This design was run with modified .lib files in place of the original ASAP7 PDK's. Gate delays, capacitances and power were changed (see the excerpt below), so these are not the results of the original ASAP7. The PDK's .lef, .gds and wire RC files are unchanged.

**config.mk**
```make
export PLATFORM = asap7
export DESIGN_NAME = bs_loader
export DESIGN_NICKNAME = d
export VERILOG_FILES = /design/src/rtl/bs_pkg.sv /design/src/rtl/bs_crc8.sv /design/src/rtl/bs_loader.sv
export SDC_FILE = /design/constraint.sdc
export NUM_CORES = 1
export LEC_CHECK = 0
export ABC_AREA = 1
export BUFFER_PORTS_ARGS = -buffer_cell BUFx2_ASAP7_75t_R
export CORE_MARGIN = 1
export CORE_UTILIZATION = 63
export CORNER = TC
export DETAILED_ROUTE_END_ITERATION = 6
export HOLD_SLACK_MARGIN = 6.0
export PLACE_DENSITY = 0.87
export SLEW_MARGIN = 20
export SYNTH_ARGS = -nofsm -noshare
export SYNTH_HDL_FRONTEND = slang
export SYNTH_SLANG_ARGS = --single-unit
export TC_NLDM_LIB_FILES = /design/modified/asap7sc7p5t_AO_RVT_TT_nldm_211120.lib /design/modified/asap7sc7p5t_INVBUF_RVT_TT_nldm_220122.lib /design/modified/asap7sc7p5t_OA_RVT_TT_nldm_211120.lib /design/modified/asap7sc7p5t_SIMPLE_RVT_TT_nldm_211120.lib /design/modified/asap7sc7p5t_SEQ_RVT_TT_nldm_220123.lib
```
**constraint.sdc**
```tcl
# times in ps, capacitances in fF
create_clock -name clk -period 600 [get_ports clk]
set_clock_uncertainty 5 [all_clocks]
set_input_delay 90 -clock clk [delete_from_list [all_inputs] [get_ports clk]]
set_output_delay 90 -clock clk [all_outputs]
set_load 1 [all_outputs]
```
**src/rtl/bs_pkg.sv**
```systemverilog
// Shared types, constants and the serial CRC-8 step used by the
// configuration-chain loader and its readback logic.
package bs_pkg;

   typedef enum logic [1:0] {S_IDLE, S_FETCH, S_SHIFT, S_DONE} bs_state_t;

   localparam logic [7:0] CRC8_POLY         = 8'h07;
   localparam int         DEFAULT_CHAIN_LEN = 400;

   // One MSB-first CRC-8 step: shift left, fold the polynomial in when the
   // bit leaving the top differs from the incoming data bit.
   function automatic logic [7:0] crc8_step(input logic [7:0] crc, input logic din);
      logic w_fb;
      w_fb = crc[7] ^ din;
      return {crc[6:0], 1'b0} ^ (w_fb ? CRC8_POLY : 8'h00);
   endfunction

endpackage

```
**src/rtl/bs_crc8.sv**
```systemverilog
// Serial CRC-8 register (poly 0x07, init 0) with a synchronous clear and a
// per-bit enable; clear wins over enable.
module bs_crc8
   import bs_pkg::*;
(
   input  logic       clk,
   input  logic       reset,
   input  logic       i_clear,
   input  logic       i_en,
   input  logic       i_bit,
   output logic [7:0] o_crc
);

   logic [7:0] r_crc;

   always_ff @(posedge clk) begin
      if (reset || i_clear) begin
         r_crc <= 8'h00;
      end else if (i_en) begin
         r_crc <= crc8_step(r_crc, i_bit);
      end
   end

   assign o_crc = r_crc;

endmodule

```
**src/rtl/bs_loader.sv**
```systemverilog
// Feeds config bytes MSB-first into the neurochip configuration chain and
// computes a CRC-8 over the old chain contents that fall out of its tail.
module bs_loader
   import bs_pkg::*;
#(
   parameter int CHAIN_LEN = DEFAULT_CHAIN_LEN,
   parameter int CNT_W     = 9
)(
   input  logic       clk,
   input  logic       reset,
   input  logic       start,
   input  logic       abort,
   input  logic [7:0] byte_data,
   input  logic       byte_valid,
   output logic       byte_ready,
   input  logic       bs_out,
   output logic       cfg_bit,
   output logic       cfg_en,
   output logic       busy,
   output logic       done,
   output logic [7:0] rb_crc
);

   localparam logic [CNT_W-1:0] LAST_CNT = CNT_W'(CHAIN_LEN - 1);

   bs_state_t        r_state;
   logic [7:0]       r_shreg;
   logic [2:0]       r_bitIdx;
   logic [CNT_W-1:0] r_bitCnt;
   logic             r_cfgBit;
   logic             r_cfgEn;
   logic             r_busy;
   logic             r_done;

   logic w_lastBit;
   logic w_startOk;
   logic w_byteReady;
   logic w_take;

   // Ready is masked by abort/reset so a byte offered in that cycle is never
   // seen as accepted by the upstream side.
   assign w_lastBit   = (r_bitCnt == LAST_CNT);
   assign w_startOk   = start && !abort && ((r_state == S_IDLE) || (r_state == S_DONE));
   assign w_byteReady = !reset && !abort &&
                        ((r_state == S_FETCH) ||
                         ((r_state == S_SHIFT) && (r_bitIdx == 3'd0) && !w_lastBit));
   assign w_take      = byte_valid && w_byteReady;

   // In DONE, busy drops and done rises together one cycle after the last bit
   // is presented, so the final readback CRC step has already landed.
   always_ff @(posedge clk) begin
      if (reset) begin
         r_state  <= S_IDLE;
         r_shreg  <= 8'h00;
         r_bitIdx <= 3'd0;
         r_bitCnt <= '0;
         r_cfgBit <= 1'b0;
         r_cfgEn  <= 1'b0;
         r_busy   <= 1'b0;
         r_done   <= 1'b0;
      end else if (abort && (r_state != S_IDLE)) begin
         r_state <= S_IDLE;
         r_cfgEn <= 1'b0;
         r_busy  <= 1'b0;
         r_done  <= 1'b0;
      end else begin
         case (r_state)
            S_IDLE, S_DONE: begin
               if (w_startOk) begin
                  r_state  <= S_FETCH;
                  r_bitCnt <= '0;
                  r_cfgEn  <= 1'b0;
                  r_busy   <= 1'b1;
                  r_done   <= 1'b0;
               end else if (r_state == S_DONE) begin
                  r_cfgEn <= 1'b0;
                  r_busy  <= 1'b0;
                  r_done  <= 1'b1;
               end
            end
            S_FETCH: begin
               r_cfgEn <= 1'b0;
               if (w_take) begin
                  r_shreg  <= byte_data;
                  r_bitIdx <= 3'd7;
                  r_state  <= S_SHIFT;
               end
            end
            S_SHIFT: begin
               r_cfgEn  <= 1'b1;
               r_cfgBit <= r_shreg[r_bitIdx];
               r_bitCnt <= r_bitCnt + CNT_W'(1);
               r_bitIdx <= r_bitIdx - 3'd1;
               // Ending on the chain length drops any unused low bits of a partial byte.
               if (w_lastBit) begin
                  r_state <= S_DONE;
               end else if (r_bitIdx == 3'd0) begin
                  if (w_take) begin
                     r_shreg  <= byte_data;
                     r_bitIdx <= 3'd7;
                  end else begin
                     r_state <= S_FETCH;
                  end
               end
            end
            default: r_state <= S_IDLE;
         endcase
      end
   end

   bs_crc8 u_crc (
      .clk     (clk),
      .reset   (reset),
      .i_clear (w_startOk),
      .i_en    (r_cfgEn),
      .i_bit   (bs_out),
      .o_crc   (rb_crc)
   );

   assign byte_ready = w_byteReady;
   assign cfg_bit    = r_cfgBit;
   assign cfg_en     = r_cfgEn;
   assign busy       = r_busy;
   assign done       = r_done;

endmodule
```
**asap7_excerpts/config.mk**
```make
# Excerpt of asap7/config.mk
# The design's config.mk overrides what is set with ?=.
export DONT_USE_CELLS          = *x1p*_ASAP7* *xp*_ASAP7*
export DONT_USE_CELLS          += SDF* ICG*
export IO_PLACER_H             ?= M4
export IO_PLACER_V             ?= M5
export MIN_ROUTING_LAYER       ?= M2
export MIN_CLK_ROUTING_LAYER   ?= M4
export MAX_ROUTING_LAYER       ?= M7
```
**asap7_excerpts/tech.lef**
```lef
# Excerpt of asap7/lef/asap7_tech_1x_201209.lef
LAYER M1
  TYPE ROUTING ;
  DIRECTION VERTICAL ;
  PITCH 0.036 ;
  WIDTH 0.018 ;
END M1
LAYER M2
  TYPE ROUTING ;
  DIRECTION HORIZONTAL ;
  WIDTH 0.018 ;
  PITCH 0.045 0.036 ;
END M2
LAYER M3
  TYPE ROUTING ;
  DIRECTION VERTICAL ;
  PITCH 0.036 ;
  WIDTH 0.018 ;
END M3
LAYER M4
  TYPE ROUTING ;
  DIRECTION HORIZONTAL ;
  PITCH 0.048 ;
  WIDTH 0.024 ;
END M4
LAYER M5
  TYPE ROUTING ;
  DIRECTION VERTICAL ;
  PITCH 0.048 ;
  WIDTH 0.024 ;
END M5
LAYER M6
  TYPE ROUTING ;
  DIRECTION HORIZONTAL ;
  PITCH 0.064 ;
  WIDTH 0.032 ;
END M6
LAYER M7
  TYPE ROUTING ;
  DIRECTION VERTICAL ;
  PITCH 0.064 ;
  WIDTH 0.032 ;
  TYPE ROUTING ;
  DIRECTION VERTICAL ;
END M7
# Excerpt of asap7/lef/asap7sc7p5t_28_R_1x_220121a.lef
SITE asap7sc7p5t
  CLASS CORE ;
  SIZE 0.054 BY 0.270 ;
END asap7sc7p5t
```
**asap7_excerpts/setRC.tcl**
```tcl
# Excerpt of asap7/setRC.tcl
# Resistance in kohm and capacitance in fF, per um of wire. Final timing uses extracted values instead.
set_layer_rc -layer M2 -resistance 4.62311E-02 -capacitance 1.84542E-01
set_layer_rc -layer M3 -resistance 3.63251E-02 -capacitance 1.53955E-01
set_layer_rc -layer M4 -resistance 2.03083E-02 -capacitance 1.89434E-01
set_layer_rc -layer M5 -resistance 1.93005E-02 -capacitance 1.71593E-01
set_layer_rc -layer M6 -resistance 1.18619E-02 -capacitance 1.76146E-01
set_layer_rc -layer M7 -resistance 1.25311E-02 -capacitance 1.47030E-01
set_wire_rc -signal -resistance 3.23151E-02 -capacitance 1.73323E-01
set_wire_rc -clock -resistance 5.13971E-02 -capacitance 1.44549E-01
```
**asap7_excerpts/modified/cells.lib**
```liberty
/* Modified .lib (not the original ASAP7 values) */
/* An excerpt, not the whole library; the values are the modified ones that the flow read. It holds,
   for a selection of cell families, the type with the most total area after synthesis of run 1. It
   also covers part of the worst setup path after layout of run 1. Some of that path's arcs have
   their delay table, with only the index points near the path's slews and loads. Of an arc's
   conditions, only those that set its delay on the path are kept. Further tables are examples, with
   their first few index points only. All files have the units and conditions of the first. Other
   cells, attributes and tables are omitted. */
/* /design/modified/asap7sc7p5t_AO_RVT_TT_nldm_211120.lib (modified) */
library (asap7sc7p5t_AO_RVT_TT_nldm_211120) {
  delay_model : table_lookup;
  capacitive_load_unit (1,ff);
  leakage_power_unit : "1pW";
  time_unit : "1ps";
  voltage_unit : "1V";
  input_threshold_pct_fall : 50;
  input_threshold_pct_rise : 50;
  nom_voltage : 0.7;
  output_threshold_pct_fall : 50;
  output_threshold_pct_rise : 50;
  slew_lower_threshold_pct_fall : 10;
  slew_lower_threshold_pct_rise : 10;
  slew_upper_threshold_pct_fall : 90;
  slew_upper_threshold_pct_rise : 90;
  lu_table_template (delay_template_7x7_x1) {
    variable_1 : input_net_transition;
    variable_2 : total_output_net_capacitance;
  }
  power_lut_template (power_template_7x7_x1) {
    variable_1 : input_transition_time;
    variable_2 : total_output_net_capacitance;
  }
  cell (AO21x1_ASAP7_75t_R) {
    area : 0.08748;
    leakage_power () {
      value : 82.5064;
    }
    pin (Y) {
      direction : output;
      function : "(A1 * A2) + (B)";
      timing () {
        related_pin : "A1";
        timing_sense : positive_unate;
        timing_type : combinational;
        cell_rise (delay_template_7x7_x1) {
          index_1 ("5, 10, 20");
          index_2 ("0.72, 1.44, 2.88");
          values ( \
            "24.7379, 29.5933, 38.4161", \
            "26.3816, 31.2347, 40.0494", \
            "29.401, 34.2592, 43.0919" \
          );
        }
      }
      internal_power () {
        related_pin : "B";
        when : "(!A1 * !A2)";
        rise_power (power_template_7x7_x1) {
          index_1 ("5, 10, 20");
          index_2 ("0.72, 1.44, 2.88");
          values ( \
            "0.0950077, 0.0988184, 0.101938", \
            "0.0910973, 0.0946928, 0.0979273", \
            "0.0872658, 0.0902961, 0.0943779" \
          );
        }
      }
    }
    pin (A1) {
      direction : input;
      capacitance : 0.589387;
      rise_capacitance : 0.589387;
      fall_capacitance : 0.580328;
    }
    pin (A2) {
      direction : input;
      capacitance : 0.604221;
      rise_capacitance : 0.604221;
      fall_capacitance : 0.603787;
    }
    pin (B) {
      direction : input;
      capacitance : 0.604981;
      rise_capacitance : 0.598381;
      fall_capacitance : 0.604981;
    }
  }
}
/* /design/modified/asap7sc7p5t_INVBUF_RVT_TT_nldm_220122.lib (modified) */
library (asap7sc7p5t_INVBUF_RVT_TT_nldm_211120) {
  lu_table_template (delay_template_7x7_x1) {
    variable_1 : input_net_transition;
    variable_2 : total_output_net_capacitance;
  }
  power_lut_template (power_template_7x7_x1) {
    variable_1 : input_transition_time;
    variable_2 : total_output_net_capacitance;
  }
  cell (BUFx2_ASAP7_75t_R) {
    area : 0.0729;
    pin (Y) {
      direction : output;
      function : "A";
      timing () {
        related_pin : "A";
        timing_sense : positive_unate;
        timing_type : combinational;
        cell_fall (delay_template_7x7_x1) {
          index_1 ("5, 10, 20, 40");
          index_2 ("1.44, 2.88, 5.76");
          values ( \
            "27.7035, 32.2766, 40.1707", \
            "30.2314, 34.837, 42.7321", \
            "35.7514, 40.2287, 48.0233", \
            "45.407, 50.1324, 58.0585" \
          );
        }
      }
    }
    pin (A) {
      direction : input;
      capacitance : 0.491537;
      rise_capacitance : 0.491537;
      fall_capacitance : 0.491492;
    }
  }
  cell (BUFx6f_ASAP7_75t_R) {
    area : 0.1458;
    leakage_power () {
      value : 450.199;
    }
    pin (Y) {
      direction : output;
      function : "A";
    }
    pin (A) {
      direction : input;
      capacitance : 1.10664;
      rise_capacitance : 1.10555;
      fall_capacitance : 1.10664;
    }
  }
  cell (INVx1_ASAP7_75t_R) {
    area : 0.04374;
    leakage_power () {
      value : 56.2747;
    }
    pin (Y) {
      direction : output;
      function : "!A";
      internal_power () {
        related_pin : "A";
        rise_power (power_template_7x7_x1) {
          index_1 ("5, 10");
          index_2 ("0.72, 1.44");
          values ( \
            "0.106987, 0.109786", \
            "0.102289, 0.104929" \
          );
        }
      }
    }
    pin (A) {
      direction : input;
      capacitance : 0.626127;
      rise_capacitance : 0.626127;
      fall_capacitance : 0.625843;
    }
  }
  cell (INVx2_ASAP7_75t_R) {
    area : 0.05832;
    pin (Y) {
      direction : output;
      function : "!A";
      timing () {
        related_pin : "A";
        timing_sense : negative_unate;
        timing_type : combinational;
        cell_fall (delay_template_7x7_x1) {
          index_1 ("40, 80");
          index_2 ("1.44, 2.88, 5.76, 11.52");
          values ( \
            "13.6078, 18.6567, 26.17, 37.5441", \
            "17.7546, 24.7386, 35.2517, 50.5116" \
          );
        }
      }
    }
    pin (A) {
      direction : input;
      capacitance : 1.20474;
      rise_capacitance : 1.20474;
      fall_capacitance : 1.20353;
    }
  }
}
/* /design/modified/asap7sc7p5t_OA_RVT_TT_nldm_211120.lib (modified) */
library (asap7sc7p5t_OA_RVT_TT_nldm_211120) {
  lu_table_template (delay_template_7x7_x1) {
    variable_1 : input_net_transition;
    variable_2 : total_output_net_capacitance;
  }
  cell (OAI21x1_ASAP7_75t_R) {
    area : 0.11664;
    leakage_power () {
      value : 116.271;
    }
    pin (Y) {
      direction : output;
      function : "(!A1 * !A2) + (!B)";
      timing () {
        related_pin : "B";
        timing_sense : negative_unate;
        timing_type : combinational;
        when : "(!A1 * A2)";
        cell_rise (delay_template_7x7_x1) {
          index_1 ("20, 40");
          index_2 ("0.72, 1.44");
          values ( \
            "11.2676, 13.7497", \
            "14.9886, 18.5247" \
          );
        }
      }
    }
    pin (A1) {
      direction : input;
      capacitance : 1.12352;
      rise_capacitance : 1.12352;
      fall_capacitance : 1.10802;
    }
    pin (A2) {
      direction : input;
      capacitance : 0.962022;
      rise_capacitance : 0.962022;
      fall_capacitance : 0.961946;
    }
    pin (B) {
      direction : input;
      capacitance : 1.2632;
      rise_capacitance : 1.26104;
      fall_capacitance : 1.2632;
    }
  }
}
/* /design/modified/asap7sc7p5t_SIMPLE_RVT_TT_nldm_211120.lib (modified) */
library (asap7sc7p5t_SIMPLE_RVT_TT_nldm_211120) {
  lu_table_template (delay_template_7x7_x1) {
    variable_1 : input_net_transition;
    variable_2 : total_output_net_capacitance;
  }
  cell (AND3x1_ASAP7_75t_R) {
    area : 0.08748;
    leakage_power () {
      value : 121.92;
    }
    pin (Y) {
      direction : output;
      function : "(A * B * C)";
      timing () {
        related_pin : "A";
        timing_sense : positive_unate;
        timing_type : combinational;
        cell_rise (delay_template_7x7_x1) {
          index_1 ("5, 10, 20");
          index_2 ("0.72, 1.44, 2.88");
          values ( \
            "29.5693, 34.6756, 43.4082", \
            "31.3187, 36.4887, 45.1211", \
            "35.1879, 40.2093, 48.9267" \
          );
        }
      }
    }
    pin (A) {
      direction : input;
      capacitance : 0.489497;
      rise_capacitance : 0.488955;
      fall_capacitance : 0.489497;
    }
    pin (B) {
      direction : input;
      capacitance : 0.459002;
      rise_capacitance : 0.459002;
      fall_capacitance : 0.449114;
    }
    pin (C) {
      direction : input;
      capacitance : 0.458401;
      rise_capacitance : 0.458401;
      fall_capacitance : 0.4476;
    }
  }
  cell (NAND2x1_ASAP7_75t_R) {
    area : 0.08748;
    leakage_power () {
      value : 84.849;
    }
    pin (Y) {
      direction : output;
      function : "(!A) + (!B)";
    }
    pin (A) {
      direction : input;
      capacitance : 0.871361;
      rise_capacitance : 0.871361;
      fall_capacitance : 0.839494;
    }
    pin (B) {
      direction : input;
      capacitance : 0.871491;
      rise_capacitance : 0.870182;
      fall_capacitance : 0.871491;
    }
  }
  cell (NAND2x2_ASAP7_75t_R) {
    area : 0.1458;
    pin (Y) {
      direction : output;
      function : "(!A) + (!B)";
      timing () {
        related_pin : "B";
        timing_sense : negative_unate;
        timing_type : combinational;
        cell_rise (delay_template_7x7_x1) {
          index_1 ("10, 20, 40");
          index_2 ("1.44, 2.88");
          values ( \
            "16.9868, 22.0204", \
            "22.1938, 27.9168", \
            "29.6757, 37.3666" \
          );
        }
      }
    }
    pin (A) {
      direction : input;
      capacitance : 1.6914;
      rise_capacitance : 1.6914;
      fall_capacitance : 1.62584;
    }
    pin (B) {
      direction : input;
      capacitance : 1.79478;
      rise_capacitance : 1.79356;
      fall_capacitance : 1.79478;
    }
  }
  cell (NOR2x1_ASAP7_75t_R) {
    area : 0.08748;
    leakage_power () {
      value : 105.04;
    }
    pin (Y) {
      direction : output;
      function : "(!A * !B)";
      timing () {
        related_pin : "A";
        timing_sense : negative_unate;
        timing_type : combinational;
        cell_fall (delay_template_7x7_x1) {
          index_1 ("40, 80");
          index_2 ("0.72, 1.44");
          values ( \
            "24.2663, 29.4665", \
            "32.8118, 39.4074" \
          );
        }
      }
    }
    pin (A) {
      direction : input;
      capacitance : 1.0314;
      rise_capacitance : 0.992655;
      fall_capacitance : 1.0314;
    }
    pin (B) {
      direction : input;
      capacitance : 1.0477;
      rise_capacitance : 1.0477;
      fall_capacitance : 1.04515;
    }
  }
  cell (XNOR2x2_ASAP7_75t_R) {
    area : 0.16038;
    leakage_power () {
      value : 170.307;
    }
    pin (Y) {
      direction : output;
      function : "(A * B) + (!A * !B)";
      timing () {
        related_pin : "A";
        timing_sense : positive_unate;
        timing_type : combinational;
        when : "B";
        cell_rise (delay_template_7x7_x1) {
          index_1 ("5, 10");
          index_2 ("1.44, 2.88, 5.76");
          values ( \
            "25.6957, 30.0322, 37.4794", \
            "27.0505, 31.3865, 38.8352" \
          );
        }
      }
    }
    pin (A) {
      direction : input;
      capacitance : 0.943475;
      rise_capacitance : 0.939341;
      fall_capacitance : 0.943475;
    }
    pin (B) {
      direction : input;
      capacitance : 0.912138;
      rise_capacitance : 0.912138;
      fall_capacitance : 0.810697;
    }
  }
}
/* /design/modified/asap7sc7p5t_SEQ_RVT_TT_nldm_220123.lib (modified) */
library (asap7sc7p5t_SEQ_RVT_TT_nldm_220123) {
  lu_table_template (delay_template_7x7) {
    variable_1 : input_net_transition;
    variable_2 : total_output_net_capacitance;
  }
  power_lut_template (passive_power_template_7x1) {
    variable_1 : input_transition_time;
  }
  cell (DFFHQNx1_ASAP7_75t_R) {
    area : 0.2916;
    leakage_power () {
      value : 273.387;
    }
    pin (QN) {
      direction : output;
      function : "IQN";
      timing () {
        related_pin : "CLK";
        timing_sense : non_unate;
        timing_type : rising_edge;
        cell_rise (delay_template_7x7) {
          index_1 ("40, 80, 160");
          index_2 ("1.44, 2.88, 5.76, 11.52");
          values ( \
            "65.26, 73.6001, 87.5678, 112.398", \
            "73.0594, 81.4046, 95.377, 120.202", \
            "83.6856, 92.033, 106.012, 130.83" \
          );
        }
      }
    }
    pin (CLK) {
      direction : input;
      capacitance : 0.526957;
      rise_capacitance : 0.526658;
      fall_capacitance : 0.526957;
      internal_power () {
        when : "(!D * !QN)";
        fall_power (passive_power_template_7x1) {
          index_1 ("5, 10, 20");
          values ( \
            "0.390209, 0.387875, 0.383864" \
          );
        }
      }
    }
    pin (D) {
      direction : input;
      capacitance : 0.620292;
      rise_capacitance : 0.620292;
      fall_capacitance : 0.616834;
    }
    ff (IQN,IQNN) {
      clocked_on : "CLK";
      next_state : "!D";
    }
  }
}
```
The following results are with the modified .lib, not the original.
# Cells and area after synthesis of run 1, for the excerpt's cell types
# cell_type n area_um2
set synth_cells_by_type {}
lappend synth_cells_by_type {DFFHQNx1 34 9.914}
lappend synth_cells_by_type {INVx1 64 2.799}
lappend synth_cells_by_type {AO21x1 24 2.100}
lappend synth_cells_by_type {OAI21x1 14 1.633}
lappend synth_cells_by_type {NOR2x1 18 1.575}
lappend synth_cells_by_type {NAND2x1 15 1.312}
lappend synth_cells_by_type {AND3x1 14 1.225}
lappend synth_cells_by_type {BUFx6f 3 0.437}
lappend synth_cells_by_type {BUFx2 4 0.292}
lappend synth_cells_by_type {NAND2x2 2 0.292}
lappend synth_cells_by_type {INVx2 4 0.233}
lappend synth_cells_by_type {XNOR2x2 1 0.160}
lappend synth_cells_by_type {{types not in the excerpt (14)} 48 6.576}
lappend synth_cells_by_type {total 245 28.548}

# Cell delays on the worst setup path of the routed design of run 1
# Extracted parasitics: loads include the wires, and delays are computed at the effective capacitance, not at the whole load.
dict set report layout_path_start {
  kind {register -> output}
  launch_clock_arrival_ps 78.0
}
# cell_type arc edge_in_out wire_delay_in_ps input_transition_ps output_load_fF arc_delay_ps
set layout_arcs {}
lappend layout_arcs {DFFHQNx1 {CLK -> QN} {rise -> rise} 0.0 48.2 5.46 87.6}
lappend layout_arcs {INVx2 {A -> Y} {rise -> fall} 0.3 63.0 4.70 27.8}
lappend layout_arcs {NAND2x2 {B -> Y} {fall -> rise} 0.3 34.4 2.43 32.4}
lappend layout_arcs {NOR2x1 {A -> Y} {rise -> fall} 0.2 52.0 1.34 31.6}
lappend layout_arcs {OAI21x1 {B -> Y} {fall -> rise} 0.1 31.6 0.66 13.1}
lappend layout_arcs {INVx1 {A -> Y} {rise -> fall} 0.0 27.1 1.04 13.9}
lappend layout_arcs {OAI21x1 {A2 -> Y} {fall -> rise} 0.1 14.9 3.98 28.7}
lappend layout_arcs {INVx1 {A -> Y} {rise -> fall} 0.2 48.8 0.53 13.9}
lappend layout_arcs {BUFx2 {A -> Y} {fall -> fall} 0.0 15.1 1.17 32.2}
dict set report layout_capture {
  arrival_ps 360.7
  required_ps 505.0
  setup_slack_ps 144.3
}

The following results are with the modified .lib, not the original.
==> results.yml, run 1 <==
grt:
  overflow: 0
  grt_pass1_wl_um: 692
  grt_pass1_vias: 1719
  track_usage_pct: 6.849
  grt_max_degree: 18
place:
  placed_area_um2: 30.73
  place_hpwl_um: 311.5
  io_buffers: 26
  place_congestion: 0.5011
power:
  power.density_nw_per_um2: 5943
  swShare_pct: 45.83
  pwr-share-comb_pct: 43.9
  seq_power_share_pct: 39.1
  pwr-share-clk_pct: 17.0
  p_switching_uw: 85.25
  internal_power_uw: 100.7
  vdd_drop_max_mv: 1.586
  p_leak_uw: 0.02780
sta:
  layout_min_cycle_time_ps: 455.7
  hold_viol: 0
  relSlewSlack_pct: 55.87
  worst_slew_pin_slew_ps: 141.2
  setup_viol: 0
  slew_viol_final: 0
  fmax_ghz: 2.194
  rsz0062_at_grt: "false"
  final.period_utilization_pct: 75.95
  fin_setup_tns_ps: 0
floorplanning:
  io_pins: 27
  die_x_um: 8.731
  rows: 24
  start_util_pct: 65.79
  die_area_um2: 76.23
  die_h_um: 8.731
  core_um2: 43.39
worst_setup_path:
  crit_path_start_kind: "flip-flop"
  crit_chain: "INVx2 > NAND2x2 > NOR2x1 > OAI21x1 > INVx1 > OAI21x1 > INVx1 > BUFx2"
  worstSetupEndpointType: "primary output"
  required_ps: 505
  max_stage_delay_ps: 88
  crit_path_top_delay_cell: "DFFHQNx1"
  path_max_fanout: 7
  crit_type: "flip-flop to primary output"
  cp_top_family: "buffers and inverters"
  crit_cells: 8
  path_buf_inv: 4
  reg2reg_depth: 9
  cp_data_arrival_time_ps: 361
clock_tree:
  tritoncts: "done"
  path_clk_slew_ps: 48
  hold_buffers: 0
  clk_latency_ps: 78
  cts_setup_buffers: 0
  ctsLongestPathBuffers: 2
  root_buffer: "BUFx2"
  numCtsBuffers: 5
  cts_htree_levels: 2
  clock_sinks: 34
  ctsResizeCount: 0
final_layout:
  fin_area_um2: 31.30
  insertedDiodeCount: 0
  nFillCells: 240
  nets: 283
  drive_above_1_share_pct: 29.74
  area_growth_syn_to_layout_pct: 9.651
run_status:
  status: "finished clean"
yosys:
  synth_cell_types: 26
  synth.most_common_cell: "INVx1"
  yosys_warnings: 1
  async_reset_ff_share_pct: 0
  synthTopCellsByArea: "DFFHQNx1 35%, INVx1 9.8%, AO21x1 7.4%, OAI21x1 5.7%, NOR2x1 5.5%"
  syn_inst: 245
  syn-num-nets: 259
  yosys.area.top_type_share_pct: 34.73
  ys_dominant_reg_cell: "DFFHQNx1"
  syn_area_um2: 28.55
  yosys.area.top_type: "DFFHQNx1"
  ys_ff_latch: 34
  ys_seq_area_share_pct: 34.73
  avgSynthCellArea_um2: 0.1165
  synth_common_cells: "64 x INVx1, 34 x DFFHQNx1, 24 x AO21x1"
route:
  drt_iter0_drc: 6
  routed-via-count: 1791
  wl_m4_um: 38
  wirelength_um: 390
  top_layer_used: "M5"
  first_pass_iters: 4
  vias_per_cell: 5.650
  routed-wl-m3_um: 167
  route.detailed.drc: 0
  m2_length_um: 169
  ant_nets: 0
  wl_per_cell_um: 1.230
job:
  drv_cap: 0
worst_hold_path:
  hold_class: "input pin to flip-flop"
  hold-path-cell-count: 2
[per-stage QoR]
| step | util [%] | power, uW | setup WS, ps | std cells | hold slack (ps) |
|---|---|---|---|---|---|
| 6_report | 72.14 | 186.0 | 144.3 | 317 | 40.30 |
| 5_1_grt | 72.14 | 194.5 | 123.1 | 317 | 36.66 |
| 4_1_cts | 72.14 | 186.9 | 142.5 | 317 | 40.34 |
| 3_5_place_dp | 70.83 | 157.0 | 204.4 | 310 | 66.69 |
| 3_3_place_gp | 70.83 | 156.1 | 209.8 | 310 | 67.67 |
| 2_1_floorplan | - | 151.2 | 239.1 | 245 | 64.25 |
[layout make-up]
cell class                 count  area (um2)  area share [%]
inverter                      69       3.135           10.01
tap                           48       1.400           4.471
timing repair buffer          26       1.895           6.055
multi-input combinational    133       14.39           45.97
sequential                    34       9.914           31.67
clock buffer                   7      0.5686           1.816
[power by group through the flow]
stage / sequential, uW / combinational (uW) / clock, uW
2_1_floorplan: 64.5 / 86.7 / 0
3_3_place_gp: 74.9 / 81.2 / 0
3_5_place_dp: 75.0 / 81.9 / 0
4_1_cts: 72.7 / 82.2 / 32.0
5_1_grt: 74.1 / 86.8 / 33.7
6_report: 72.7 / 81.6 / 31.7
[cell usage in the layout (no fill, tap or decap), drive strengths merged]
cell type,netlist,final
AND2,8,8
AND3,14,14
AO21,24,24
AOI21,4,4
AOI221,1,1
BUF,9,33
DFFHQN,34,34
INV,69,69
NAND2,17,17
NAND3,3,3
NOR2,20,20
NOR3,3,3
OA21,9,9
OA211,13,13
OA31,1,1
OAI21,14,14
XNOR2,1,1
XOR2,1,1
[cell families (layout without fill, tap and decap cells)]
logic type | count (synthesis) | count (layout) | share of synthesized area, %
buffers and inverters | 78 | 102 | 14.86
xor gates and xnor gates | 2 | 2 | 1.124
AOI/OAI and AO/OA | 66 | 66 | 24.72
and+or+nand+nor | 65 | 65 | 24.57
DFF | 34 | 34 | 34.73
[final timing paths]
check                      startpoint                        to  slack, ps
max reg2reg   r_state[1]$_SDFFE_PP0P_   r_shreg[2]$_SDFFE_PP0P_        215
max           r_state[1]$_SDFFE_PP0P_                byte_ready        144
min reg2reg  r_bitCnt[2]$_SDFFE_PP0P_  r_bitCnt[2]$_SDFFE_PP0P_         66
min                             reset      cfg_bit$_SDFFE_PP0P_         40
[routing by layer]
metal	track usage, %	vias to the layer above
M1	-	800
M2	16.51	892
M3	12.02	80
M4	2.788	19
M5	2.245	0
M6	0	0
M7	0	-
[state kept, by name, summed over array words and instances (netlist names)]
| register | flops |
|---|---|
| cfg_en | 1 |
| r_shreg | 8 |
| u_crc.o_crc | 8 |
| cfg_bit | 1 |
| r_bitIdx | 3 |
| r_bitCnt | 9 |
| done | 1 |
| r_state | 2 |
| busy | 1 |
No activity file was read; power rests on OpenSTA's default activity.
==> run 2: changes to the inputs <==
CORE_UTILIZATION = 58   (was 63)
PLACE_DENSITY = 0.81   (was 0.87)
clock period = 440 ps   (was 600 ps; I/O delays follow)
The following results are with the modified .lib, not the original.
==> run 2 against run 1 <==
Non-clock buffer count increased by 9; sequential share of layout area decreased by 0.83 points; clock power increased by 51%; highest routed layer unchanged; critical path depth decreased by 1; register-to-register slack got worse by 170 ps; final cell count increased by 3.8%; routed wire length increased by 10%; die area increased by 6.6%; hold slack got worse by 31 ps; cell area increased by 3.4%; via count increased by 5.8%; sequential power increased by 29%.
==> results.yml, run 2 (synthesized netlist as in run 1, its figures left out) <==
worst_hold_path:
  hold-path-cell-count: 2
  worstHoldEndpoint: "cfg_bit$_SDFFE_PP0P_"
  hold_path.startpoint: "reset"
  hold_class: "input pin to flip-flop"
final_layout:
  nFillCells: 269
  largest_reg_flops: 9
  nets: 292
  drive_above_1_share_pct: 34.05
  area_growth_syn_to_layout_pct: 13.43
  layout.area.seq_um2: 9.987
  multi_input_comb_area_um2: 14.39
  insertedDiodeCount: 0
  final_cell_mix: "64 x INVx1, 31 x BUFx2, 29 x DFFHQNx1"
  regMostFlops: "r_bitCnt"
  final_common_cell: "INVx1"
sta:
  worst_slack_ps: 18.02
  relSlewSlack_pct: 72.34
  final.period_utilization_pct: 95.90
  rsz0062_at_grt: "false"
  fin_hold_ws_ps: 9.705
  fmax_ghz: 2.370
  slew_viol_final: 0
  hold_viol: 0
  setup_viol: 0
  layout_min_cycle_time_ps: 422.0
  worst_slew_pin_slew_ps: 88.51
  fin_setup_tns_ps: 0
route:
  wirelength_um: 430
  routed-via-count: 1895
  m2_length_um: 178
  route.detailed.drc: 0
  wl_m4_um: 39
  first_pass_iters: 2
  wl_per_cell_um: 1.307
  ant_nets: 0
  routed-wl-m3_um: 193
  vias_per_cell: 5.760
  drt_iter0_drc: 29
floorplanning:
  io_pins: 27
  die_area_um2: 81.27
  rows: 25
  die_x_um: 9.015
  start_util_pct: 60.71
  core_um2: 47.02
  die_h_um: 9.015
clock_tree:
  root_buffer: "BUFx2"
  path_clk_slew_ps: 54
  clk_latency_ps: 82
  tritoncts: "done"
  cts_htree_levels: 2
  ctsLongestPathBuffers: 2
  numCtsBuffers: 5
  hold_buffers: 0
  clock_sinks: 34
worst_setup_path:
  crit_type: "flip-flop to primary output"
  cp_data_arrival_time_ps: 351
  reg2reg_slack_ps: 47
  reg2reg_depth: 8
  rr_endpoint: "u_crc.o_crc[1]$_SDFFE_PP0P_"
  worstSetupEndpointType: "primary output"
  required_ps: 369
  path_max_fanout: 8
  crit_path_start_kind: "flip-flop"
  rr_startpoint: "r_state[0]$_SDFFE_PP0P_"
power:
  vdd_drop_max_mv: 1.969
  power.density_nw_per_um2: 8261
  p_leak_uw: 0.02994
place:
  place_hpwl_um: 331.6
  place_ws_ps: 62.35
  place_congestion: 0.5149
  io_buffers: 26
grt:
  grt_pass1_wl_um: 717
  grt_max_degree: 17
  track_usage_pct: 7.041
  overflow: 0
  grt_pass1_vias: 1705
run_status:
  status: "finished clean"
job:
  drv_cap: 0
==> run 2: worst max-delay path: stages (launching register included) <==
cell and delay [ps]:
DFFHQNx2 94, NAND3x2 46, NOR2x1 27, OAI21x1 13
INVx1 13, OAI21x1 28, INVx1 14, BUFx2 32
==> run 2: report_power, final <==
part,switching (uW),total [uW],internal [uW]
logic,73.3,126,52.6
registers,16.0,93.6,77.6
clock network,33.9,48.0,14.1
==> run 2: routing by layer <==
layer / track usage, % / up-vias / part of all wire [%]
M7: 0 / - / 0
M6: 0 / 0 / 0
M5: 3.108 / 0 / 4.2
M4: 2.969 / 18 / 9.1
M3: 12.52 / 77 / 45
M2: 16.12 / 981 / 41
M1: - / 819 / -
==> run 2: worst max path at each step <==
stage / slack (ps) / start / end / depth (start not counted)
global route: 2 / r_bitIdx[1]$_SDFFE_PP0P_ / byte_ready / 7
CTS: 2 / r_state[1]$_SDFFE_PP0P_ / byte_ready / 8
floorplan: 79 / r_bitCnt[0]$_SDFFE_PP0P_ / r_shreg[2]$_SDFFE_PP0P_ / 9
global placement: 63 / r_state[1]$_SDFFE_PP0P_ / r_shreg[0]$_SDFFE_PP0P_ / 9
detailed placement: 62 / r_state[1]$_SDFFE_PP0P_ / r_shreg[0]$_SDFFE_PP0P_ / 9
finish: 18 / r_bitIdx[1]$_SDFFE_PP0P_ / byte_ready / 7
==> run 2: what timing repair did <==
| action | in CTS | in global routing |
|---|---|---|
| pin swaps | 1 | 0 |
| setup endpoints to repair | 1 | 1 |
| setup buffers | 1 | 6 |
| gates resized for setup | 0 | 5 |
==> run 2: area by class of cell <==
cell class | count | share of cell area, %
multi-input cells | 133 | 44.44
flip-flops and latches | 34 | 30.84
inverters | 69 | 9.680
repair buffers | 35 | 8.465
well taps | 50 | 4.502
clock buffers | 6 | 1.576
clock inverters | 2 | 0.4953
==> run 2: per-stage QoR <==
stage	utilization (%)	total power (uW)	instances	instance area, um2
finish	68.87	267.5	329	32.38
global route	68.87	279.6	329	32.38
CTS	67.47	261.4	323	31.73
detailed placement	65.86	215.4	314	30.97
global placement	65.86	214.3	314	30.97
floorplan	-	206.2	245	28.55
==> run 3: changes to the inputs <==
CORE_UTILIZATION = 35   (was 58)
PLACE_DENSITY = default   (was 0.81)
The following results are with the modified .lib, not the original.
==> run 3 against run 2 <==
Final cell count increased by 4.6%; hold slack improved by 3.3 ps; clock power increased by 20%; largest power group unchanged.
==> results.yml, run 3 (synthesized netlist as in run 1, its figures left out) <==
final_layout:
  multi_input_comb_area_um2: 14.39
  area_growth_syn_to_layout_pct: 15.52
  insertedDiodeCount: 0
  regMostFlops: "r_bitCnt"
  finalNonFillerCells: 344
  final_common_cell: "INVx1"
  nFillCells: 444
  final_cell_mix: "64 x INVx1, 31 x BUFx2, 29 x DFFHQNx1"
  drive_above_1_share_pct: 33.81
  largest_reg_flops: 9
  nets: 291
  layout.area.seq_um2: 9.987
  fin_area_um2: 32.98
route:
  m2_length_um: 186
  route.detailed.drc: 0
  top_layer_used: "M5"
  vias_per_cell: 5.387
  routed-via-count: 1853
  ant_nets: 0
  drt_iter0_drc: 42
  wl_m4_um: 24
  wirelength_um: 440
  routed-wl-m3_um: 212
  wl_per_cell_um: 1.279
  first_pass_iters: 2
worst_setup_path:
  worstSetupEndpointType: "primary output"
  crit_type: "flip-flop to primary output"
  crit_path_top_delay_cell: "DFFHQNx1"
  path_buf_inv: 3
  required_ps: 369
  crit_path_start_kind: "flip-flop"
  reg2reg_slack_ps: 56
  crit_chain: "NOR2x2 > NAND3x2 > OAI21x1 > INVx1 > OAI21x1 > INVx1 > BUFx2"
  rr_startpoint: "r_state[0]$_SDFFE_PP0P_"
  max_stage_delay_ps: 82
  path_max_fanout: 4
  cp_top_family: "simple AND/OR/NAND/NOR gates"
  rr_endpoint: "u_crc.o_crc[1]$_SDFFE_PP0P_"
  reg2reg_depth: 8
  cp_data_arrival_time_ps: 348
sta:
  final.period_utilization_pct: 95.19
  slew_viol_final: 0
  hold_viol: 0
  worst_slew_pin_slew_ps: 139.5
  layout_min_cycle_time_ps: 418.8
  fin_setup_tns_ps: 0
  relSlewSlack_pct: 56.42
  rsz0062_at_grt: "false"
  fmax_ghz: 2.388
  setup_viol: 0
power:
  power.density_nw_per_um2: 8283
  vdd_drop_max_mv: 2.504
  p_leak_uw: 0.03037
clock_tree:
  ctsLongestPathBuffers: 2
  path_clk_slew_ps: 56
  tritoncts: "done"
  clock_sinks: 34
  numCtsBuffers: 5
  cts_htree_levels: 2
  clk_latency_ps: 83
  hold_buffers: 0
  root_buffer: "BUFx2"
place:
  place_congestion: 0.5126
  io_buffers: 26
  place_hpwl_um: 354.4
  placed_cells: 329
  placed_area_um2: 31.35
grt:
  grt_max_degree: 17
  grt_pass1_wl_um: 768
  overflow: 0
  grt_pass1_vias: 1857
  track_usage_pct: 4.822
floorplanning:
  start_util_pct: 35.74
  io_pins: 27
  die_h_um: 11.03
  core_um2: 79.87
  die_x_um: 11.03
  rows: 33
  die_area_um2: 121.7
worst_hold_path:
  hold-path-cell-count: 2
  worstHoldEndpoint: "cfg_bit$_SDFFE_PP0P_"
  hold_class: "input pin to flip-flop"
  hold_path.startpoint: "reset"
job:
  drv_cap: 0
run_status:
  status: "finished clean"
==> run 3: cell types whose count changed in the layout (fill, tap and decap cells not counted), sizes merged <==
cell  previous run  this run
BUF             41        42
INV             71        69
==> run 3: worst max path at each step <==
stage	start	to	slack [ps]	cells past startpoint
floorplan	r_bitCnt[0]$_SDFFE_PP0P_	r_shreg[2]$_SDFFE_PP0P_	79	9
global placement	r_state[1]$_SDFFE_PP0P_	r_shreg[4]$_SDFFE_PP0P_	56	9
detailed placement	r_state[1]$_SDFFE_PP0P_	r_shreg[5]$_SDFFE_PP0P_	56	9
CTS	r_bitCnt[0]$_SDFFE_PP0P_	byte_ready	3	7
global route	r_bitIdx[1]$_SDFFE_PP0P_	byte_ready	4	7
finish	r_bitCnt[0]$_SDFFE_PP0P_	byte_ready	21	7
==> run 3: what timing repair did <==
action / 4_1_cts / 5_1_grt
pin swaps: 0 / 1
endpoints found under the setup margin: 1 / 1
setup buffers: 0 / 7
gates resized for setup: 2 / 3
==> run 3: layout make-up <==
cell class	instances	area share, %
inverter	69	9.505
tap	66	5.836
multi-input combinational	133	43.63
clock buffer	8	2.697
timing repair buffer	34	8.046
sequential	34	30.28
==> run 3: report_power, final <==
part	internal, uW	switching (uW)	leakage [uW]
combinational	49.8	68.4	0.0199
sequential	77.6	19.7	0.00923
clock	24.3	33.3	0.00120
==> run 3: per-layer routing <==
metal | up-vias | global-route usage (%)
M1 | 817 | -
M2 | 963 | 10.13
M3 | 57 | 9.751
M4 | 16 | 1.675
M5 | 0 | 1.945
M6 | 0 | 0
M7 | - | 0
==> run 3: per-stage QoR <==
stage                     total power [uW]  hold WS [ps]  utilization, %  setup slack [ps]
final                                273.2         13.03           41.29             21.16
after CTS                            270.7         12.45           40.40             2.720
after global routing                 285.6         10.83           41.29             4.132
after global placement               214.8         67.37           39.25             55.67
after floorplan                      206.2         64.25               -             79.10
after detailed placement             215.2         68.06           39.25             55.80
